The PDK used here is ASAP7 with modified .lib files: the timing, capacitance and power values were changed, while the .lef, .gds and wire RC files are unchanged. All results below are for the modified .lib, and differ from what the original PDK gives.

File: config.mk
export PLATFORM = asap7
export DESIGN_NAME = yu_fetch_sequencer_flat
export DESIGN_NICKNAME = d
export VERILOG_FILES = /design/src/rtl/yu_fetch_sequencer_pkg.sv /design/src/rtl/yu_fetch_sequencer_if.sv /design/src/rtl/yu_fetch_sequencer_next_pc_mux.sv /design/src/rtl/yu_fetch_sequencer.sv /design/src/flat_wrapper.sv
export SDC_FILE = /design/constraint.sdc
export NUM_CORES = 1
export LEC_CHECK = 0
export ABC_AREA = 0
export BUFFER_PORTS_ARGS = -buffer_cell BUFx2_ASAP7_75t_R
export CORE_MARGIN = 0.5
export CORE_UTILIZATION = 50
export CORNER = TC
export DETAILED_ROUTE_END_ITERATION = 10
export PLACE_DENSITY = 0.82
export RECOVER_POWER = 25
export SLEW_MARGIN = 20
export SYNTH_ARGS = -nofsm -noshare
export SYNTH_HDL_FRONTEND = slang
export SYNTH_SLANG_ARGS = --single-unit
export TC_NLDM_LIB_FILES = /design/modified/asap7sc7p5t_AO_RVT_TT_nldm_211120.lib /design/modified/asap7sc7p5t_INVBUF_RVT_TT_nldm_220122.lib /design/modified/asap7sc7p5t_OA_RVT_TT_nldm_211120.lib /design/modified/asap7sc7p5t_SIMPLE_RVT_TT_nldm_211120.lib /design/modified/asap7sc7p5t_SEQ_RVT_TT_nldm_220123.lib
File: constraint.sdc
# times in ps, capacitances in fF
create_clock -name clk -period 380 [get_ports clk]
set_input_delay 76 -clock clk [delete_from_list [all_inputs] [get_ports clk]]
set_output_delay 76 -clock clk [all_outputs]
set_load 1 [all_outputs]
File: src/rtl/yu_fetch_sequencer_pkg.sv
// yu_fetch_pkg: shared FSM state, next-PC select encoding and PC step for the Yu fetch sequencer.
package yu_fetch_pkg;
  typedef enum logic [1:0] {BOOT, FETCH, HALTED} state_t;
  typedef enum logic [1:0] {SEL_SEQ, SEL_BRANCH, SEL_JUMP, SEL_TRAP} pc_sel_t;
  localparam int PC_STEP = 4;
endpackage

File: src/rtl/yu_fetch_sequencer_if.sv
// yu_fetch_if: instruction-memory handshake, redirect/control inputs and PC status of the fetch sequencer.
interface yu_fetch_if #(parameter int DATA_WIDTH = 32);
  logic                  imem_req;
  logic [DATA_WIDTH-1:0] imem_addr;
  logic                  imem_ack;
  logic                  inst_valid;
  logic                  stall;
  logic                  branch_taken;
  logic [DATA_WIDTH-1:0] branch_target;
  logic                  jump;
  logic [DATA_WIDTH-1:0] jump_target;
  logic                  halt;
  logic                  resume;
  logic [DATA_WIDTH-1:0] pc;
  logic [31:0]           retired_count;
  logic                  trap;
  logic [DATA_WIDTH-1:0] trap_pc;
  modport master (
    input  imem_ack, stall, branch_taken, branch_target, jump, jump_target, halt, resume,
    output imem_req, imem_addr, inst_valid, pc, retired_count, trap, trap_pc
  );
  modport slave (
    output imem_ack, stall, branch_taken, branch_target, jump, jump_target, halt, resume,
    input  imem_req, imem_addr, inst_valid, pc, retired_count, trap, trap_pc
  );
endinterface

File: src/rtl/yu_fetch_sequencer_next_pc_mux.sv
// yu_next_pc_mux: next-PC priority select (trap > jump > branch > pc+4) with misaligned-target detect.
// YU_PC_MISALIGN_TRAP_EN enables the trap; otherwise target bits[1:0] are cleared.
module yu_next_pc_mux
  import yu_fetch_pkg::*;
#(
  parameter int                    DATA_WIDTH  = 32,
  parameter logic [DATA_WIDTH-1:0] TRAP_VECTOR = 32'h0000_0100
) (
  input  logic [DATA_WIDTH-1:0] i_pc,
  input  logic                  i_branch_taken,
  input  logic [DATA_WIDTH-1:0] i_branch_target,
  input  logic                  i_jump,
  input  logic [DATA_WIDTH-1:0] i_jump_target,
  output logic [DATA_WIDTH-1:0] o_next_pc,
  output pc_sel_t               o_sel
);
`ifdef YU_PC_MISALIGN_TRAP_EN
  localparam logic TRAP_EN = 1'b1;
`else
  localparam logic TRAP_EN = 1'b0;
`endif
  logic [DATA_WIDTH-1:0] w_mask, w_target;
  logic                  w_misalign;
  assign w_mask     = TRAP_EN ? '1 : ~DATA_WIDTH'(3);
  assign w_target   = (i_jump ? i_jump_target : i_branch_target) & w_mask;
  assign w_misalign = TRAP_EN && (i_jump || i_branch_taken) && |w_target[1:0];
  always_comb begin
    o_sel     = w_misalign ? SEL_TRAP : i_jump ? SEL_JUMP : i_branch_taken ? SEL_BRANCH : SEL_SEQ;
    o_next_pc = o_sel == SEL_TRAP ? TRAP_VECTOR :
                o_sel == SEL_SEQ  ? i_pc + DATA_WIDTH'(PC_STEP) : w_target;
  end
endmodule

File: src/rtl/yu_fetch_sequencer.sv
// yu_fetch_sequencer: owns the PC, runs the imem req/ack handshake, stall/halt/resume and retire counting.
// Misaligned-target trap is enabled by YU_PC_MISALIGN_TRAP_EN (inside yu_next_pc_mux).
module yu_fetch_sequencer
  import yu_fetch_pkg::*;
#(
  parameter int                    DATA_WIDTH   = 32,
  parameter logic [DATA_WIDTH-1:0] RESET_VECTOR = 32'h0000_0000,
  parameter logic [DATA_WIDTH-1:0] TRAP_VECTOR  = 32'h0000_0100
) (
  input logic       clk,
  input logic       rst,
  yu_fetch_if.master bus
);
  state_t                r_state, w_next_state;
  pc_sel_t               w_sel;
  logic [DATA_WIDTH-1:0] r_pc, w_next_pc, r_trap_pc;
  logic [31:0]           r_retired;
  logic                  r_trap, w_commit;
  yu_next_pc_mux #(.DATA_WIDTH(DATA_WIDTH), .TRAP_VECTOR(TRAP_VECTOR)) u_mux (
    .i_pc           (r_pc),
    .i_branch_taken (bus.branch_taken),
    .i_branch_target(bus.branch_target),
    .i_jump         (bus.jump),
    .i_jump_target  (bus.jump_target),
    .o_next_pc      (w_next_pc),
    .o_sel          (w_sel)
  );
  assign w_commit = r_state == FETCH && bus.imem_ack && !bus.stall;
  always_ff @(posedge clk)
    r_state <= rst ? BOOT : w_next_state;
  always_comb
    w_next_state = r_state == BOOT  ? FETCH :
                   r_state == FETCH ? (w_commit && bus.halt ? HALTED : FETCH) :
                   (bus.resume ? FETCH : HALTED);
  always_comb begin
    bus.imem_req   = r_state == FETCH;
    bus.inst_valid = r_state == FETCH && bus.imem_ack;
    bus.imem_addr  = r_pc;
  end
  always_ff @(posedge clk) begin
    if (rst) begin
      r_pc      <= RESET_VECTOR;
      r_retired <= '0;
      r_trap    <= 1'b0;
      r_trap_pc <= '0;
    end else begin
      r_trap <= w_commit && w_sel == SEL_TRAP;
      if (w_commit) begin
        r_pc      <= w_next_pc;
        r_retired <= r_retired + 32'd1;
      end
      if (w_commit && w_sel == SEL_TRAP) r_trap_pc <= r_pc;
    end
  end
  assign bus.pc            = r_pc;
  assign bus.retired_count = r_retired;
  assign bus.trap          = r_trap;
  assign bus.trap_pc       = r_trap_pc;
endmodule
File: src/flat_wrapper.sv
// flat-port wrapper written by rule: the top's interface ports become plain ports
module yu_fetch_sequencer_flat import yu_fetch_pkg::*;
#(
  parameter int                    DATA_WIDTH   = 32,
  parameter logic [DATA_WIDTH-1:0] RESET_VECTOR = 32'h0000_0000,
  parameter logic [DATA_WIDTH-1:0] TRAP_VECTOR  = 32'h0000_0100
)
  (clk, rst, bus_imem_ack, bus_stall, bus_branch_taken, bus_branch_target, bus_jump, bus_jump_target, bus_halt, bus_resume, bus_imem_req, bus_imem_addr, bus_inst_valid, bus_pc, bus_retired_count, bus_trap, bus_trap_pc);
  yu_fetch_if #(.DATA_WIDTH(DATA_WIDTH)) bus_i ();
  input logic clk;
  input logic rst;
  input wire logic [$bits(bus_i.imem_ack)-1:0] bus_imem_ack;
  input wire logic [$bits(bus_i.stall)-1:0] bus_stall;
  input wire logic [$bits(bus_i.branch_taken)-1:0] bus_branch_taken;
  input wire logic [$bits(bus_i.branch_target)-1:0] bus_branch_target;
  input wire logic [$bits(bus_i.jump)-1:0] bus_jump;
  input wire logic [$bits(bus_i.jump_target)-1:0] bus_jump_target;
  input wire logic [$bits(bus_i.halt)-1:0] bus_halt;
  input wire logic [$bits(bus_i.resume)-1:0] bus_resume;
  output wire logic [$bits(bus_i.imem_req)-1:0] bus_imem_req;
  output wire logic [$bits(bus_i.imem_addr)-1:0] bus_imem_addr;
  output wire logic [$bits(bus_i.inst_valid)-1:0] bus_inst_valid;
  output wire logic [$bits(bus_i.pc)-1:0] bus_pc;
  output wire logic [$bits(bus_i.retired_count)-1:0] bus_retired_count;
  output wire logic [$bits(bus_i.trap)-1:0] bus_trap;
  output wire logic [$bits(bus_i.trap_pc)-1:0] bus_trap_pc;
  assign bus_i.imem_ack = bus_imem_ack;
  assign bus_i.stall = bus_stall;
  assign bus_i.branch_taken = bus_branch_taken;
  assign bus_i.branch_target = bus_branch_target;
  assign bus_i.jump = bus_jump;
  assign bus_i.jump_target = bus_jump_target;
  assign bus_i.halt = bus_halt;
  assign bus_i.resume = bus_resume;
  assign bus_imem_req = bus_i.imem_req;
  assign bus_imem_addr = bus_i.imem_addr;
  assign bus_inst_valid = bus_i.inst_valid;
  assign bus_pc = bus_i.pc;
  assign bus_retired_count = bus_i.retired_count;
  assign bus_trap = bus_i.trap;
  assign bus_trap_pc = bus_i.trap_pc;
  yu_fetch_sequencer #(.DATA_WIDTH(DATA_WIDTH), .RESET_VECTOR(RESET_VECTOR), .TRAP_VECTOR(TRAP_VECTOR)) u_core (.clk(clk), .rst(rst), .bus(bus_i));
endmodule
File: asap7_excerpts/config.mk
# Excerpt of asap7/config.mk
# The design's config.mk overrides what is set with ?=.
export DONT_USE_CELLS          = *x1p*_ASAP7* *xp*_ASAP7*
export DONT_USE_CELLS          += SDF* ICG*
export IO_PLACER_H             ?= M4
export IO_PLACER_V             ?= M5
export PLACE_DENSITY ?= 0.60
export MIN_ROUTING_LAYER       ?= M2
export MIN_CLK_ROUTING_LAYER   ?= M4
export MAX_ROUTING_LAYER       ?= M7
File: asap7_excerpts/tech.lef
# Excerpt of asap7/lef/asap7_tech_1x_201209.lef
LAYER M2
  TYPE ROUTING ;
  DIRECTION HORIZONTAL ;
  WIDTH 0.018 ;
  PITCH 0.045 0.036 ;
END M2
LAYER M3
  TYPE ROUTING ;
  DIRECTION VERTICAL ;
  PITCH 0.036 ;
  WIDTH 0.018 ;
END M3
LAYER M4
  TYPE ROUTING ;
  DIRECTION HORIZONTAL ;
  PITCH 0.048 ;
  WIDTH 0.024 ;
END M4
LAYER M5
  TYPE ROUTING ;
  DIRECTION VERTICAL ;
  PITCH 0.048 ;
  WIDTH 0.024 ;
END M5
LAYER M6
  TYPE ROUTING ;
  DIRECTION HORIZONTAL ;
  PITCH 0.064 ;
  WIDTH 0.032 ;
END M6
LAYER M7
  TYPE ROUTING ;
  DIRECTION VERTICAL ;
  PITCH 0.064 ;
  WIDTH 0.032 ;
  TYPE ROUTING ;
  DIRECTION VERTICAL ;
END M7
# Excerpt of asap7/lef/asap7sc7p5t_28_R_1x_220121a.lef
SITE asap7sc7p5t
  CLASS CORE ;
  SIZE 0.054 BY 0.270 ;
END asap7sc7p5t
File: asap7_excerpts/setRC.tcl
# Excerpt of asap7/setRC.tcl
# Resistance in kohm and capacitance in fF, per um of wire. Final timing uses extracted values instead.
set_layer_rc -layer M2 -resistance 4.62311E-02 -capacitance 1.84542E-01
set_layer_rc -layer M3 -resistance 3.63251E-02 -capacitance 1.53955E-01
set_layer_rc -layer M4 -resistance 2.03083E-02 -capacitance 1.89434E-01
set_layer_rc -layer M5 -resistance 1.93005E-02 -capacitance 1.71593E-01
set_layer_rc -layer M6 -resistance 1.18619E-02 -capacitance 1.76146E-01
set_layer_rc -layer M7 -resistance 1.25311E-02 -capacitance 1.47030E-01
set_wire_rc -signal -resistance 3.23151E-02 -capacitance 1.73323E-01
set_wire_rc -clock -resistance 5.13971E-02 -capacitance 1.44549E-01
File: asap7_excerpts/modified/cells.lib
/* modified .lib (not the original values) */
/* An excerpt, not the whole library; the values are the modified ones that the flow read. Cells:
   for some kinds of gate, the type with the most instances after synthesis of run 1. It also covers
   part of the worst setup path after synthesis of run 1. Some of that path's arcs have their delay
   table, with only the index points near the path's slews and loads. Where several tables fit an
   arc's edges, the slowest sets its delay; tables that set no delay on this path are left out. The
   other tables are samples, cut to their first index points. Units and nominal conditions, the same
   in each file, are given once. Other cells, attributes and tables are omitted. */
/* /design/modified/asap7sc7p5t_AO_RVT_TT_nldm_211120.lib (modified) */
library (asap7sc7p5t_AO_RVT_TT_nldm_211120) {
  delay_model : table_lookup;
  capacitive_load_unit (1,ff);
  leakage_power_unit : "1pW";
  time_unit : "1ps";
  voltage_unit : "1V";
  nom_voltage : 0.7;
  lu_table_template (delay_template_7x7_x1) {
    variable_1 : input_net_transition;
    variable_2 : total_output_net_capacitance;
  }
  cell (AO21x1_ASAP7_75t_R) {
    area : 0.08748;
    leakage_power () {
      value : 92.2131;
    }
    pin (Y) {
      direction : output;
      function : "(A1 * A2) + (B)";
      max_capacitance : 46.08;
    }
    pin (A1) {
      direction : input;
      capacitance : 0.483742;
    }
    pin (A2) {
      direction : input;
      capacitance : 0.495917;
    }
    pin (B) {
      direction : input;
      capacitance : 0.496541;
    }
  }
  cell (AOI22x1_ASAP7_75t_R) {
    area : 0.1458;
    pin (Y) {
      direction : output;
      function : "(!A1 * !B1) + (!A1 * !B2) + (!A2 * !B1) + (!A2 * !B2)";
      max_capacitance : 46.08;
      timing () {
        related_pin : "B1";
        timing_sense : negative_unate;
        timing_type : combinational;
        when : "(!A1 * !A2 * B2)";
        cell_fall (delay_template_7x7_x1) {
          index_1 ("20, 40, 80");
          index_2 ("0.72, 1.44");
          values ( \
            "12.3215, 14.5509", \
            "15.4512, 18.1199", \
            "19.9852, 23.3559" \
          );
        }
      }
    }
    pin (A1) {
      direction : input;
      capacitance : 0.931988;
    }
    pin (A2) {
      direction : input;
      capacitance : 1.04876;
    }
    pin (B1) {
      direction : input;
      capacitance : 0.850386;
    }
    pin (B2) {
      direction : input;
      capacitance : 0.975575;
    }
  }
}
/* /design/modified/asap7sc7p5t_INVBUF_RVT_TT_nldm_220122.lib (modified) */
library (asap7sc7p5t_INVBUF_RVT_TT_nldm_211120) {
  lu_table_template (delay_template_7x7_x1) {
    variable_1 : input_net_transition;
    variable_2 : total_output_net_capacitance;
  }
  power_lut_template (power_template_7x7_x1) {
    variable_1 : input_transition_time;
    variable_2 : total_output_net_capacitance;
  }
  cell (BUFx2_ASAP7_75t_R) {
    area : 0.0729;
    leakage_power () {
      value : 102.319;
    }
    pin (Y) {
      direction : output;
      function : "A";
      max_capacitance : 92.16;
      timing () {
        related_pin : "A";
        timing_sense : positive_unate;
        timing_type : combinational;
        cell_fall (delay_template_7x7_x1) {
          index_1 ("5, 10, 20");
          index_2 ("1.44, 2.88, 5.76");
          values ( \
            "18.2843, 21.3025, 26.5127", \
            "19.9528, 22.9925, 28.2032", \
            "23.596, 26.5509, 31.6953" \
          );
        }
      }
      internal_power () {
        related_pin : "A";
        rise_power (power_template_7x7_x1) {
          index_1 ("5, 10");
          index_2 ("1.44, 2.88");
          values ( \
            "0.154676, 0.162073", \
            "0.151432, 0.158214" \
          );
        }
      }
    }
    pin (A) {
      direction : input;
      capacitance : 0.432766;
    }
  }
  cell (INVx1_ASAP7_75t_R) {
    area : 0.04374;
    leakage_power () {
      value : 32.23;
    }
    pin (Y) {
      direction : output;
      function : "!A";
      max_capacitance : 46.08;
      timing () {
        related_pin : "A";
        timing_sense : negative_unate;
        timing_type : combinational;
        cell_rise (delay_template_7x7_x1) {
          index_1 ("5, 10, 20");
          index_2 ("0.72, 1.44");
          values ( \
            "7.04529, 10.0381", \
            "8.87335, 11.8482", \
            "11.8251, 15.574" \
          );
        }
      }
    }
    pin (A) {
      direction : input;
      capacitance : 0.626127;
    }
  }
}
/* /design/modified/asap7sc7p5t_OA_RVT_TT_nldm_211120.lib (modified) */
library (asap7sc7p5t_OA_RVT_TT_nldm_211120) {
  lu_table_template (delay_template_7x7_x1) {
    variable_1 : input_net_transition;
    variable_2 : total_output_net_capacitance;
  }
  cell (OA211x2_ASAP7_75t_R) {
    area : 0.11664;
    pin (Y) {
      direction : output;
      function : "(A1 * B * C) + (A2 * B * C)";
      max_capacitance : 92.16;
      timing () {
        related_pin : "B";
        timing_sense : positive_unate;
        timing_type : combinational;
        when : "(A1 * A2 * C)";
        cell_fall (delay_template_7x7_x1) {
          index_1 ("10, 20");
          index_2 ("1.44, 2.88");
          values ( \
            "38.3088, 42.5132", \
            "41.7412, 45.9254" \
          );
        }
      }
    }
    pin (A1) {
      direction : input;
      capacitance : 0.409997;
    }
    pin (A2) {
      direction : input;
      capacitance : 0.434203;
    }
    pin (B) {
      direction : input;
      capacitance : 0.330802;
    }
    pin (C) {
      direction : input;
      capacitance : 0.339741;
    }
  }
  cell (OA21x2_ASAP7_75t_R) {
    area : 0.10206;
    leakage_power () {
      value : 117.363;
    }
    pin (Y) {
      direction : output;
      function : "(A1 * B) + (A2 * B)";
      max_capacitance : 92.16;
    }
    pin (A1) {
      direction : input;
      capacitance : 0.465935;
    }
    pin (A2) {
      direction : input;
      capacitance : 0.491308;
    }
    pin (B) {
      direction : input;
      capacitance : 0.481029;
    }
  }
}
/* /design/modified/asap7sc7p5t_SIMPLE_RVT_TT_nldm_211120.lib (modified) */
library (asap7sc7p5t_SIMPLE_RVT_TT_nldm_211120) {
  lu_table_template (delay_template_7x7_x1) {
    variable_1 : input_net_transition;
    variable_2 : total_output_net_capacitance;
  }
  power_lut_template (power_template_7x7_x1) {
    variable_1 : input_transition_time;
    variable_2 : total_output_net_capacitance;
  }
  cell (AND2x2_ASAP7_75t_R) {
    area : 0.08748;
    pin (Y) {
      direction : output;
      function : "(A * B)";
      max_capacitance : 92.16;
      timing () {
        related_pin : "A";
        timing_sense : positive_unate;
        timing_type : combinational;
        cell_rise (delay_template_7x7_x1) {
          index_1 ("10, 20");
          index_2 ("1.44, 2.88");
          values ( \
            "31.4755, 36.9225", \
            "34.9955, 40.4331" \
          );
        }
      }
    }
    pin (A) {
      direction : input;
      capacitance : 0.41566;
    }
    pin (B) {
      direction : input;
      capacitance : 0.452637;
    }
  }
  cell (AND3x1_ASAP7_75t_R) {
    area : 0.08748;
    leakage_power () {
      value : 111.844;
    }
    pin (Y) {
      direction : output;
      function : "(A * B * C)";
      max_capacitance : 46.08;
    }
    pin (A) {
      direction : input;
      capacitance : 0.507189;
    }
    pin (B) {
      direction : input;
      capacitance : 0.475593;
    }
    pin (C) {
      direction : input;
      capacitance : 0.474969;
    }
  }
  cell (NAND2x1_ASAP7_75t_R) {
    area : 0.08748;
    leakage_power () {
      value : 90.3231;
    }
    pin (Y) {
      direction : output;
      function : "(!A) + (!B)";
      max_capacitance : 46.08;
      timing () {
        related_pin : "A";
        timing_sense : negative_unate;
        timing_type : combinational;
        cell_rise (delay_template_7x7_x1) {
          index_1 ("5, 10");
          index_2 ("0.72, 1.44, 2.88");
          values ( \
            "12.9714, 16.6766, 23.9035", \
            "15.1156, 18.9425, 26.1453" \
          );
        }
      }
    }
    pin (A) {
      direction : input;
      capacitance : 1.0991;
    }
    pin (B) {
      direction : input;
      capacitance : 1.09927;
    }
  }
  cell (NOR2x1_ASAP7_75t_R) {
    area : 0.08748;
    leakage_power () {
      value : 54.9821;
    }
    pin (Y) {
      direction : output;
      function : "(!A * !B)";
      max_capacitance : 46.08;
      timing () {
        related_pin : "A";
        timing_sense : negative_unate;
        timing_type : combinational;
        cell_rise (delay_template_7x7_x1) {
          index_1 ("5, 10, 20");
          index_2 ("0.72, 1.44");
          values ( \
            "8.64141, 11.2537", \
            "10.0414, 12.6743", \
            "12.2642, 15.1939" \
          );
        }
      }
    }
    pin (A) {
      direction : input;
      capacitance : 1.02139;
    }
    pin (B) {
      direction : input;
      capacitance : 1.03752;
    }
  }
  cell (OR4x1_ASAP7_75t_R) {
    area : 0.10206;
    leakage_power () {
      value : 55.9609;
    }
    pin (Y) {
      direction : output;
      function : "(A) + (B) + (C) + (D)";
      max_capacitance : 46.08;
      timing () {
        related_pin : "A";
        timing_sense : positive_unate;
        timing_type : combinational;
        cell_rise (delay_template_7x7_x1) {
          index_1 ("5, 10, 20");
          index_2 ("0.72, 1.44");
          values ( \
            "11.3371, 13.9122", \
            "12.7608, 15.3238", \
            "15.2093, 17.7738" \
          );
        }
      }
      internal_power () {
        related_pin : "D";
        rise_power (power_template_7x7_x1) {
          index_1 ("5, 10");
          index_2 ("0.72, 1.44");
          values ( \
            "0.120244, 0.125191", \
            "0.116401, 0.121111" \
          );
        }
      }
    }
    pin (A) {
      direction : input;
      capacitance : 0.590213;
    }
    pin (B) {
      direction : input;
      capacitance : 0.546336;
    }
    pin (C) {
      direction : input;
      capacitance : 0.542299;
    }
    pin (D) {
      direction : input;
      capacitance : 0.56156;
    }
  }
  cell (TIELOx1_ASAP7_75t_R) {
    area : 0.04374;
    leakage_power () {
      value : 1.04302;
    }
    pin (L) {
      direction : output;
      function : "0";
    }
  }
  cell (XNOR2x2_ASAP7_75t_R) {
    area : 0.16038;
    leakage_power () {
      value : 293.306;
    }
    pin (Y) {
      direction : output;
      function : "(A * B) + (!A * !B)";
      max_capacitance : 92.16;
      timing () {
        related_pin : "A";
        timing_sense : positive_unate;
        timing_type : combinational;
        when : "B";
        cell_rise (delay_template_7x7_x1) {
          index_1 ("5, 10, 20");
          index_2 ("1.44, 2.88, 5.76");
          values ( \
            "21.8972, 25.5927, 31.939", \
            "23.0518, 26.7467, 33.0943", \
            "25.2998, 28.9825, 35.3065" \
          );
        }
      }
    }
    pin (A) {
      direction : input;
      capacitance : 0.855936;
    }
    pin (B) {
      direction : input;
      capacitance : 0.827506;
    }
  }
}
/* /design/modified/asap7sc7p5t_SEQ_RVT_TT_nldm_220123.lib (modified) */
library (asap7sc7p5t_SEQ_RVT_TT_nldm_220123) {
  lu_table_template (delay_template_7x7) {
    variable_1 : input_net_transition;
    variable_2 : total_output_net_capacitance;
  }
  power_lut_template (passive_power_template_7x1) {
    variable_1 : input_transition_time;
  }
  cell (DFFHQNx1_ASAP7_75t_R) {
    area : 0.2916;
    leakage_power () {
      value : 181.492;
    }
    pin (QN) {
      direction : output;
      function : "IQN";
      max_capacitance : 46.08;
      timing () {
        related_pin : "CLK";
        timing_sense : non_unate;
        timing_type : rising_edge;
        cell_rise (delay_template_7x7) {
          index_1 ("5, 10");
          index_2 ("0.72, 1.44, 2.88");
          values ( \
            "40.3216, 44.5123, 51.3376", \
            "41.8057, 46.0011, 52.8279" \
          );
        }
      }
    }
    pin (CLK) {
      direction : input;
      capacitance : 0.479483;
      internal_power () {
        when : "(!D * !QN)";
        fall_power (passive_power_template_7x1) {
          index_1 ("5, 10, 20");
          values ( \
            "0.52793, 0.524773, 0.519346" \
          );
        }
      }
    }
    pin (D) {
      direction : input;
      capacitance : 0.56441;
    }
    ff (IQN,IQNN) {
      clocked_on : "CLK";
      next_state : "!D";
    }
  }
}
Results with the modified .lib:
# After elaboration in Yosys (flattened, before gate mapping)
# Index checks and enable logic that the tools add are counted.
[totals]
ff_bits = 99
inputBits = 72
out_inout_bits = 131
[classes]
addsub = 2
eq_ne = 2
muxes = 9
reduce_logical = 8
[op_table]
columns = ["op", "count"]
rows = [
  ["2-to-1 mux 32 bit", 3],
  ["adder 32 x 1 -> 32 bit, second input constant", 1],
  ["adder 32 x 3 -> 32 bit, second input constant", 1],
  ["2-to-1 mux 2 bit", 4],
  ["logical AND 1 bit", 4],
  ["zero test 2 bit", 2],
  ["== test 2 x 1 -> 1 bit, second input constant", 1],
  ["== test 2 bit, second input constant", 1],
  ["2-to-1 mux 1 bit", 2],
  ["OR reduction 2 bit", 1],
  ["zero test 1 bit", 1],
]

# Depth between registers and ports, before layout
# Gate-level depths: netlist of run 1.
[logic_depth]
ltp_word = 7
depth_mapped = 9

# Cells and area by module
# Synthesis of run 1 repeated with hierarchy kept, for this count alone.
[unflattened]
hier_cells = 739
area_unflattened_um2 = 88.413
[by_module_without_submodules]
columns = ["mod", "n_inst", "cells_per_inst", "area_each_um2"]
rows = [
  ["yu_fetch_sequencer", 1, 593, 70.567],
  ["yu_next_pc_mux", 1, 146, 17.846],
]

# Worst setup path before layout of run 1
# Ideal clock, no wire load.
[synth_path]
path_kind = "input -> register"
start = "input bus_jump"
end = "register u_core.r_pc[18], in the netlist u_core.bus.imem_addr[18]"
setup_time_ps = 17.7
t_arrival_ps = 268.3
required_time_ps = 362.3
slack_ps = 94.0
path_stages = 8
n_path_buf = 3
path_cell_list = "BUFx2 INVx1 AND2x2 BUFx2 BUFx2 AOI22x1 OA211x2 AOI211x1"
[synth_between]
elab_chain_len = 4
word_cells_on_any_way = 6
cone_classes = "eq/ne: 1; mux: 4; reduce/logical: 1"
[synth_lines]
columns = ["item", "line", "text"]
rows = [
  ["start, declared", "flat_wrapper.sv:16", "input wire logic [$bits(bus_i.jump)-1:0] bus_jump;"],
  ["2-to-1 mux 2 bit", "yu_fetch_sequencer_next_pc_mux.sv:28", "o_sel = w_misalign ? SEL_TRAP : i_jump ? SEL_JUMP : i_branch_taken ? SEL_BRANCH : SEL_SEQ;"],
  ["zero test 2 bit", "yu_fetch_sequencer_next_pc_mux.sv:30", "o_sel == SEL_SEQ ? i_pc + DATA_WIDTH'(PC_STEP) : w_target;"],
  ["2-to-1 mux 32 bit", "yu_fetch_sequencer_next_pc_mux.sv:30", ""],
  ["2-to-1 mux 32 bit *", "yu_fetch_sequencer_next_pc_mux.sv:29", "o_next_pc = o_sel == SEL_TRAP ? TRAP_VECTOR :"],
  ["end signal, assigned", "yu_fetch_sequencer.sv:49", "r_pc <= w_next_pc;"],
  ["end, declared", "yu_fetch_sequencer.sv:16", "logic [DATA_WIDTH-1:0] r_pc, w_next_pc, r_trap_pc;"],
]
# Mark *: on every way between the ends. The rest lies on a longest branch, timed or not.
# A chain may end at the register's enable or synchronous reset.

# Final worst setup path of run 1
[layout_path]
start = "register u_core.r_pc[2], in the netlist u_core.bus.imem_addr[2]"
end = "register u_core.r_pc[22], in the netlist u_core.bus.imem_addr[22]"
[layout_between]
elab_chain_len = 3
[layout_lines]
columns = ["item", "line"]
rows = [
  ["adder 32 x 3 -> 32 bit", "yu_fetch_sequencer_next_pc_mux.sv:30"],
  ["2-to-1 mux 32 bit", "yu_fetch_sequencer_next_pc_mux.sv:30"],
  ["2-to-1 mux 32 bit", "yu_fetch_sequencer_next_pc_mux.sv:29"],
]
# Every way passes these cells.

# Use of the excerpt's cells after synthesis of run 1
[synth_cells_by_type]
columns = ["cell", "count", "total_area_um2"]
rows = [
  ["BUFx2", 109, 7.946],
  ["INVx1", 72, 3.149],
  ["DFFHQNx1", 64, 18.662],
  ["OR4x1", 41, 4.184],
  ["OA21x2", 33, 3.368],
  ["AND3x1", 22, 1.925],
  ["AO21x1", 21, 1.837],
  ["AND2x2", 16, 1.400],
  ["XNOR2x2", 14, 2.245],
  ["NAND2x1", 12, 1.050],
  ["AOI22x1", 11, 1.604],
  ["OA211x2", 8, 0.933],
  ["NOR2x1", 8, 0.700],
  ["TIELOx1", 1, 0.044],
  ["other types (14)", 142, 16.519],
  ["all cells", 574, 65.566],
]

# Cell delays on the worst setup path before layout of run 1
# Ideal clock, no wire load.
[synth_path_start]
path_kind = "input -> register"
port_arrival_ps = 76.0
[synth_path_arcs]
columns = ["cell", "pins", "edge_in_out", "input_transition_ps", "fanout", "load_fF", "cell_delay_ps", "t_out_ps"]
rows = [
  ["BUFx2", "A -> Y", "fall -> fall", 0.0, 7, 3.81, 21.3, 97.3],
  ["INVx1", "A -> Y", "fall -> rise", 17.2, 2, 0.76, 11.2, 108.5],
  ["AND2x2", "A -> Y", "rise -> rise", 12.3, 3, 1.33, 31.9, 140.4],
  ["BUFx2", "A -> Y", "rise -> rise", 17.2, 10, 5.35, 29.5, 169.8],
  ["BUFx2", "A -> Y", "rise -> rise", 26.9, 10, 5.32, 32.2, 202.1],
  ["AOI22x1", "B1 -> Y", "rise -> fall", 27.0, 2, 0.82, 13.8, 215.8],
  ["OA211x2", "B -> Y", "fall -> fall", 16.5, 1, 0.77, 38.6, 254.4],
  ["AOI211x1", "B -> Y", "fall -> rise", 13.8, 1, 0.56, 13.9, 268.3],
]
[synth_capture]
t_arrival_ps = 268.3
required_time_ps = 362.3
slack_ps = 94.0

Results with the modified .lib:
==> results of run 1 <==
==> registers in the layout (all words and copies together), names as in the netlist <==
signal / cells
u_core.bus.imem_addr: 30
u_core.bus.retired_count: 32
u_core.r_state: 2
==> routing by layer <==
metal	track usage	vias up	share of wire
M2	0.2510	2801	0.36
M1	-	2106	-
M3	0.2291	458	0.48
M5	0.04029	0	0.048
M4	0.04425	116	0.12
M7	0	-	0
M6	0	0	0
==> cell usage after synthesis (12+ instances only) <==
library cell and n:
AND3x1 22, BUFx2 109, OR3x1 36, AO221x1 17, XNOR2x2 14, AOI21x1 15
INVx1 72, OA21x2 33, AO21x1 21, DFFHQNx1 64, NAND2x1 12, AND2x2 16
OR4x1 41, OR5x1 17, OAI21x1 23, OR2x2 14
==> layout make-up <==
type / instances / area (sq um) / share of cell area
tie: 37 / 1.618 / 0.02164
multi-input combinational: 322 / 34.98 / 0.4676
tap: 84 / 2.449 / 0.03275
inverter: 72 / 3.149 / 0.04211
clock buffer: 14 / 1.531 / 0.02047
timing repair buffer: 168 / 12.41 / 0.1659
sequential: 64 / 18.66 / 0.2495
==> logic make-up (layout without fill, tap and decap cells) <==
kind of cell    after synthesis  after routing
compound gates              139            139
xor+xnor                     14             14
buf+inv                     187            254
flops                        64             64
other cells                   1             37
simple gates                169            169
==> worst max-delay path by stage <==
stage	endpoint	depth (start not counted)	slack (ps)	start
floorplan	u_core.bus.imem_addr[18]	8	94	bus_jump
global placement	u_core.bus.retired_count[28]	6	65	bus_imem_ack
detailed placement	u_core.bus.retired_count[28]	6	62	bus_imem_ack
CTS	u_core.bus.imem_addr[22]	5	60	u_core.bus.imem_addr[2]
global route	u_core.bus.imem_addr[22]	5	51	u_core.bus.imem_addr[2]
finish	u_core.bus.imem_addr[22]	5	55	u_core.bus.imem_addr[2]
==> worst max-delay path, stage by stage (launching register included) <==
cell,delay [ps]
DFFHQNx1,63
OR5x1,60
OR4x1,84
OR4x1,49
AO21x1,22
OA211x2,37
==> per-stage QoR <==
stage	instances	instance area [sq um]	setup WS, ps
after detailed placement	747	73.26	62.23
after global routing	761	74.80	50.92
final	761	74.80	55.01
after CTS	761	74.80	60.14
after floorplan	610	67.14	93.98
after global placement	747	73.26	64.67
==> power by group through the flow <==
stage                     Combinational, uW  Clock [uW]  Sequential [uW]
final                                  65.0         129              195
after global routing                   68.4         138              196
after CTS                              64.8         130              195
after detailed placement               64.7           0              203
after global placement                 63.9           0              202
after floorplan                        53.8           0              200
==> flow_summary.json, run 1 <==
{
  "status": "finished, final reports clean",
  "gr-total-overflow": 0,
  "cts_resized": 0,
  "die_x_um": 12.45,
  "postCtsSetupBuffers": 0,
  "rr_startpoint": "u_core.bus.imem_addr[2]",
  "numCtsBuffers": 9,
  "arrival_ps": 379,
  "drt_wl_total_mm": 1.454,
  "p_comb_frac": 0.167,
  "grt_max_degree": 33,
  "vdd_drop_max_mv": 1.983,
  "final_common_cell": "BUFx2",
  "power_leakage_uw": 0.05311,
  "fin_crit_ps": 325.0,
  "ys_types": 28,
  "clockBufferDepth": 2,
  "cts_tree": "built",
  "final_util": 0.5789,
  "switching_power_uw": 105.1,
  "setup_viol": 0,
  "ioPinCount": 203,
  "setup_tns_ps": 0,
  "required_ps": 434,
  "yosysWarnings": 1,
  "yosysSeqAreaShare": 0.2846,
  "nFillCells": 698,
  "gp_congestion": 0.5611,
  "netlist_area_sq_um": 65.57,
  "synthCells": 574,
  "end_kind": "register",
  "fin_crit_sh": 0.8552,
  "ys_ff_latch": 64,
  "hold_depth": 3,
  "p_per_area_mw_per_mm2": 5210,
  "clk_pin_slew_worst_paths_ps": 20,
  "cp_max_fo": 19,
  "reg2reg_depth": 5,
  "min_path_type": "in2reg",
  "ant_nets": 0,
  "yosysTopAreaCellShare": 0.2846,
  "area_growth_pct": 14.08,
  "whs_ps": 41.65,
  "numPortBuffers": 161,
  "dieHeight_um": 12.45,
  "reg2reg_slack_ps": 55,
  "maxSlewViolCount": 0,
  "viasPerCell": 7.202,
  "seq_power_share": 0.501,
  "nets": 746,
  "clock_latency_ps": 60,
  "holdPathEnd": "u_core.r_state[1]",
  "die-area_sq_um": 155.0,
  "postCtsHoldBufs": 0,
  "hpwlAfterDp_mm": 1.113,
  "syn_area_per_cell_sq_um": 0.1142,
  "synth_xor_area_frac": 0.03425,
  "dr_wl_m3_um": 691,
  "slew_headroom": 0.4694,
  "m2_length_um": 517,
  "internal-power_uw": 284.5,
  "layout_common_cells": "BUFx2 (161), INVx1 (72), DFFHQNx1 (64)",
  "cts_root_buffer": "BUFx4",
  "start_util": 0.5074,
  "timing.rr.end": "u_core.bus.imem_addr[22]",
  "drtPass1Iterations": 4,
  "drive_above_1_share": 0.3988,
  "worst_pin_slew_ps": 169.8,
  "synthArstFlopShare": 0,
  "synth_comb_area_leader": "compound AO/OA/AOI/OAI gates",
  "cap_violations": 0,
  "synthAdderAreaFrac": 0,
  "htree_levels": 3,
  "grt_pass1_wl_mm": 2.278,
  "synth_compound_area_frac": 0.2537,
  "rsz0062_at_grt": "no",
  "diodes": 0,
  "totalPowerFinal_uw": 389.7,
  "wl_per_cell_um": 1.911,
  "first_global_vias": 5123,
  "ys_top_cells_by_area": "DFFHQNx1 (28%), BUFx2 (12%), OR4x1 (6.4%), OA21x2 (5.1%), INVx1 (4.8%)",
  "skew_ps": 3.722,
  "yosys.area_share.simple": 0.2455,
  "dr.first_iter.drc_count": 130,
  "grt_use_total": 0.1156,
  "sw_frac_of_total": 0.2697,
  "synthFlopType": "DFFHQNx1",
  "row_count": 42,
  "clock_sinks": 64,
  "synth_top_area_cell": "DFFHQNx1",
  "dr_wl_m4_um": 175,
  "max_freq_ghz": 3.077,
  "pwr-share-clk": 0.332,
  "hold_violations": 0,
  "core_sq_um": 129.2,
  "critPathLaunchType": "register",
  "worstSetupPathType": "reg2reg",
  "drc": 0,
  "num_vias": 5481,
  "hold_start": "bus_resume"
}
No activity file was read; power rests on OpenSTA's default activity.
==> run 2, diff against run 1 <==
--- a/config.mk
+++ b/config.mk
@@ -7,11 +7,13 @@
 export LEC_CHECK = 0
 export ABC_AREA = 0
 export BUFFER_PORTS_ARGS = -buffer_cell BUFx2_ASAP7_75t_R
+export CELL_PAD_IN_SITES_DETAIL_PLACEMENT = 1
+export CELL_PAD_IN_SITES_GLOBAL_PLACEMENT = 1
 export CORE_MARGIN = 0.5
-export CORE_UTILIZATION = 50
+export CORE_UTILIZATION = 37
 export CORNER = TC
 export DETAILED_ROUTE_END_ITERATION = 10
-export PLACE_DENSITY = 0.82
+export PLACE_DENSITY_LB_ADDON = 0.1
 export RECOVER_POWER = 25
 export SLEW_MARGIN = 20
 export SYNTH_ARGS = -nofsm -noshare
==> constraint.sdc (replaced) <==
# times in ps, capacitances in fF
create_clock -name clk -period 344 [get_ports clk]
set_input_delay 68.8 -clock clk [delete_from_list [all_inputs] [get_ports clk]]
set_output_delay 68.8 -clock clk [all_outputs]
set_load 1 [all_outputs]
Results with the modified .lib:
==> run 2 against run 1 <==
First-iteration DRC count decreased by 5.4%. Register-to-register slack got worse by 16 ps. Largest power group unchanged. Hold slack worse by 8.6 ps. Design area rose by 1.6%. Clock skew fell by 0.45 ps. Fmax rose by 6.5%. Final cell count increased by 2.5%. Combinational power increased by 14%. Utilization down 14 points.
==> flow_summary.json, run 2 (same netlist as run 1, synthesis figures left out) <==
{
  "numPortBuffers": 161,
  "maxSlewViolCount": 0,
  "drtPass1Iterations": 4,
  "hpwlAfterDp_mm": 1.271,
  "numCtsBuffers": 9,
  "reg2reg_slack_ps": 39,
  "ioPinCount": 203,
  "min_path_type": "in2reg",
  "htree_levels": 3,
  "cp_max_fo": 46,
  "dr_wl_m3_um": 809,
  "critPathLaunchType": "register",
  "drt_wl_total_mm": 1.699,
  "arrival_ps": 361,
  "postCtsHoldBufs": 0,
  "core_sq_um": 175.0,
  "status": "finished, final reports clean",
  "dr.first_iter.drc_count": 123,
  "final_util": 0.4341,
  "fin_crit_ps": 305.1,
  "required_ps": 400,
  "dieHeight_um": 14.31,
  "setup_tns_ps": 0,
  "gr-total-overflow": 0,
  "postCtsSetupBuffers": 0,
  "vdd_drop_max_mv": 1.821,
  "drive_above_1_share": 0.4032,
  "grt_use_total": 0.09974,
  "rsz0062_at_grt": "no",
  "drc": 0,
  "holdPathEnd": "u_core.r_state[1]",
  "die_x_um": 14.31,
  "clock_latency_ps": 60,
  "diodes": 0,
  "worstSetupPathType": "reg2reg",
  "grt_pass1_wl_mm": 2.628,
  "fin_crit_sh": 0.8869,
  "start_util": 0.3746,
  "clk_pin_slew_worst_paths_ps": 22,
  "row_count": 49,
  "power_leakage_uw": 0.05411,
  "hold_start": "bus_resume",
  "area_growth_pct": 15.88,
  "worst_pin_slew_ps": 170.9,
  "cts_root_buffer": "BUFx4",
  "die-area_sq_um": 204.8,
  "layout_common_cells": "BUFx2 (162), INVx1 (72), DFFHQNx1 (64)",
  "clockBufferDepth": 2,
  "nets": 750,
  "dp_cells": 765,
  "setup_viol": 0,
  "clock_sinks": 64,
  "m2_length_um": 678,
  "max_freq_ghz": 3.278,
  "timing.rr.end": "u_core.bus.imem_addr[24]",
  "first_global_vias": 5484,
  "end_kind": "register",
  "highest_layer": "M5",
  "slew_headroom": 0.4659,
  "skew_ps": 3.272,
  "cts_resized": 0,
  "p_per_area_mw_per_mm2": 6070,
  "dr_wl_m4_um": 130,
  "final_common_cell": "BUFx2",
  "rr_startpoint": "u_core.r_state[1]",
  "num_vias": 5574,
  "cts_tree": "built",
  "hold_violations": 0,
  "grt_max_degree": 47,
  "hold_depth": 3,
  "reg2reg_depth": 6,
  "largest_reg_flops": 32,
  "stdcell_count": 780,
  "cap_violations": 0,
  "ant_nets": 0,
  "gp_congestion": 0.5603,
  "viasPerCell": 7.146,
  "wl_per_cell_um": 2.178
}
## run 2: worst max path at each step
stage,from,end,slack [ps],cells after the start
4_1_cts,u_core.bus.imem_addr[11],u_core.bus.imem_addr[22],43,5
6_report,u_core.r_state[1],u_core.bus.imem_addr[24],39,6
3_5_place_dp,u_core.bus.imem_addr[2],u_core.bus.imem_addr[22],46,5
2_1_floorplan,u_core.bus.imem_addr[2],u_core.bus.imem_addr[17],62,9
3_3_place_gp,bus_imem_ack,u_core.bus.retired_count[10],48,7
5_1_grt,u_core.r_state[1],u_core.bus.imem_addr[24],26,6
## run 2: power breakdown
part / internal, uW / switching (uW)
sequential: 208 / 7.07
clock: 89.0 / 83.2
combinational: 37.1 / 36.7
## run 2: final cells by class
class	instances	area (sq um)
inverter	72	3.149
tap	98	2.858
sequential	64	18.66
timing repair buffer	172	12.80
clock buffer	13	1.793
multi-input combinational	322	34.98
fill	1201	99.06
clock inverter	2	0.1166
tie	37	1.618
## run 2: stage by stage
stage	hold WS (ps)	cell area [sq um]	power, uW	setup slack [ps]
2_1_floorplan	53.12	67.14	280.2	62.33
3_3_place_gp	56.40	74.14	296.9	48.04
3_5_place_dp	56.90	74.14	297.6	46.41
4_1_cts	31.10	76.05	463.5	42.87
5_1_grt	29.54	75.98	475.8	25.54
6_report	33.07	75.98	461.2	38.91
## run 2: layer usage
layer | vias up | global-route usage
M6 | 0 | 0
M1 | 2115 | -
M4 | 121 | 0.02909
M5 | 0 | 0.03865
M3 | 369 | 0.2001
M2 | 2969 | 0.2176
M7 | - | 0
## run 2: critical path: stages, from the launching register on
cell,delay [ps]
DFFHQNx1,53
INVx1,14
OR4x1,39
BUFx2,79
AO221x1,53
AO21x1,22
OA211x2,35
==> run 3, diff against run 2 <==
==> constraint.sdc (replaced) <==
# times in ps, capacitances in fF
create_clock -name clk -period 300 [get_ports clk]
set_input_delay 60 -clock clk [delete_from_list [all_inputs] [get_ports clk]]
set_output_delay 60 -clock clk [all_outputs]
set_load 1 [all_outputs]
Results with the modified .lib:
==> run 3 against run 2 <==
Non-clock buffer count rose by 9. Design area rose by 1.5%. Critical path depth did not move. Hold slack got worse by 9.0 ps. Power rose by 19%. Sequential share of layout area fell by 0.37 points. Utilization rose by 0.66 points. First-iteration DRC count rose by 7.3%. Worst setup slack got worse by 16 ps. Critical endpoint is now u_core.bus.imem_addr[17].
==> flow_summary.json, run 3 (same netlist as run 1, synthesis figures left out) <==
{
  "required_ps": 357,
  "ant_nets": 0,
  "num_vias": 5564,
  "holdPathEnd": "u_core.r_state[1]",
  "p_per_area_mw_per_mm2": 7128,
  "fin_crit_sh": 0.9247,
  "dpl_cell_area_sq_um": 74.93,
  "rsz0062_at_grt": "no",
  "core_sq_um": 175.0,
  "dieHeight_um": 14.31,
  "slew_headroom": 0.6865,
  "clockBufferDepth": 2,
  "row_count": 49,
  "grt_max_degree": 32,
  "cts_resized": 0,
  "cap_violations": 0,
  "reg2reg_slack_ps": 23,
  "grt_use_total": 0.1015,
  "die-area_sq_um": 204.8,
  "p_comb_frac": 0.158,
  "skew_ps": 3.519,
  "grt_pass1_wl_mm": 2.690,
  "pwr-share-clk": 0.396,
  "dr.first_iter.drc_count": 132,
  "clk_pin_slew_worst_paths_ps": 22,
  "die_x_um": 14.31,
  "setup_viol": 0,
  "fin_crit_ps": 277.4,
  "max_freq_ghz": 3.605,
  "diodes": 0,
  "cts_tree": "built",
  "clock_latency_ps": 62,
  "min_path_type": "in2reg",
  "hold_depth": 3,
  "layout_common_cells": "BUFx2 (161), INVx1 (72), DFFHQNx1 (64)",
  "maxSlewViolCount": 0,
  "switching_power_uw": 149.7,
  "reg2reg_depth": 6,
  "drt_wl_total_mm": 1.699,
  "timing.rr.end": "u_core.bus.imem_addr[17]",
  "arrival_ps": 334,
  "setup_tns_ps": 0,
  "internal-power_uw": 400.0,
  "rr_startpoint": "u_core.bus.imem_addr[5]",
  "largest_reg_flops": 32,
  "htree_levels": 3,
  "dp_cells": 774,
  "seq_power_share": 0.446,
  "power_leakage_uw": 0.05591,
  "drive_above_1_share": 0.4118,
  "numCtsBuffers": 9,
  "hold_violations": 0,
  "postCtsSetupBuffers": 0,
  "worstSetupPathType": "reg2reg",
  "critPathLaunchType": "register",
  "numPortBuffers": 161,
  "hold_start": "bus_resume",
  "viasPerCell": 7.043,
  "drtPass1Iterations": 4,
  "area_growth_pct": 17.63,
  "ioPinCount": 203,
  "worst_pin_slew_ps": 100.3,
  "cp_max_fo": 19,
  "vdd_drop_max_mv": 2.123,
  "wl_per_cell_um": 2.151,
  "final_common_cell": "BUFx2",
  "sw_frac_of_total": 0.2723,
  "start_util": 0.3746,
  "first_global_vias": 5613,
  "clock_sinks": 64,
  "gp_congestion": 0.5657,
  "cts_root_buffer": "BUFx4",
  "end_kind": "register",
  "final_area_sq_um": 77.13,
  "drc": 0,
  "stdcell_count": 790,
  "whs_ps": 24.12,
  "postCtsHoldBufs": 0,
  "status": "finished, final reports clean",
  "final_util": 0.4407,
  "nets": 759,
  "gr-total-overflow": 0,
  "hpwlAfterDp_mm": 1.308
}
==> run 3: cell types whose count changed in the layout (fill, tap and decap cells not counted) <==
cell	before	now
BUFx3	8	17
BUFx2	162	161
BUFx24	1	2
BUFx6f	5	4
INVx2	2	3
INVx4	0	1
==> run 3: worst max-delay path by stage <==
stage | startpoint | endpoint | slack, ps | cells after the start
detailed placement | bus_imem_ack | u_core.bus.retired_count[28] | 12 | 6
global route | u_core.bus.imem_addr[5] | u_core.bus.imem_addr[19] | 14 | 6
global placement | bus_imem_ack | u_core.bus.retired_count[24] | 15 | 6
finish | u_core.bus.imem_addr[5] | u_core.bus.imem_addr[17] | 23 | 6
CTS | u_core.bus.imem_addr[5] | u_core.bus.imem_addr[19] | 25 | 6
floorplan | u_core.bus.imem_addr[2] | u_core.bus.imem_addr[17] | 18 | 9
==> run 3: power by group through the flow <==
| stage | logic [uW] | registers [uW] | clock network [uW] |
|---|---|---|---|
| final | 86.8 | 245 | 218 |
| after global routing | 91.8 | 246 | 228 |
| after CTS | 87.3 | 245 | 219 |
| after detailed placement | 87.0 | 255 | 0 |
| after global placement | 86.2 | 255 | 0 |
| after floorplan | 68.1 | 253 | 0 |
==> run 3: layer usage <==
| metal | vias to the layer above | global-route usage | wire length [um] |
|---|---|---|---|
| M4 | 123 | 0.03100 | 131 |
| M2 | 2927 | 0.2219 | 671 |
| M1 | 2134 | - | - |
| M6 | 2 | 0 | 0 |
| M5 | 2 | 0.04064 | 82 |
| M7 | - | 0 | 0 |
| M3 | 376 | 0.2013 | 813 |
==> run 3: critical path, cell delays in order, from the launching register on <==
cell and delay [ps]:
DFFHQNx1 55, OR5x1 47, OR4x1 32, BUFx3 34, OR2x2 28, AO222x2 39
OA211x2 33
==> run 3: stage by stage <==
stage / power [uW] / setup WS (ps)
after floorplan: 321.3 / 18.33
after global placement: 341.4 / 15.05
after detailed placement: 342.2 / 12.14
after CTS: 551.9 / 24.67
after global routing: 566.0 / 14.23
final: 549.8 / 22.58
==> run 3: final cells by class <==
class	count	area, sq um
Fill cell	1269	97.90
Multi-Input combinational cell	322	34.98
Sequential cell	64	18.66
Timing Repair Buffer	181	13.66
Inverter	72	3.149
Tap cell	98	2.858
Clock buffer	12	1.939
Tie cell	37	1.618
Clock inverter	4	0.2624
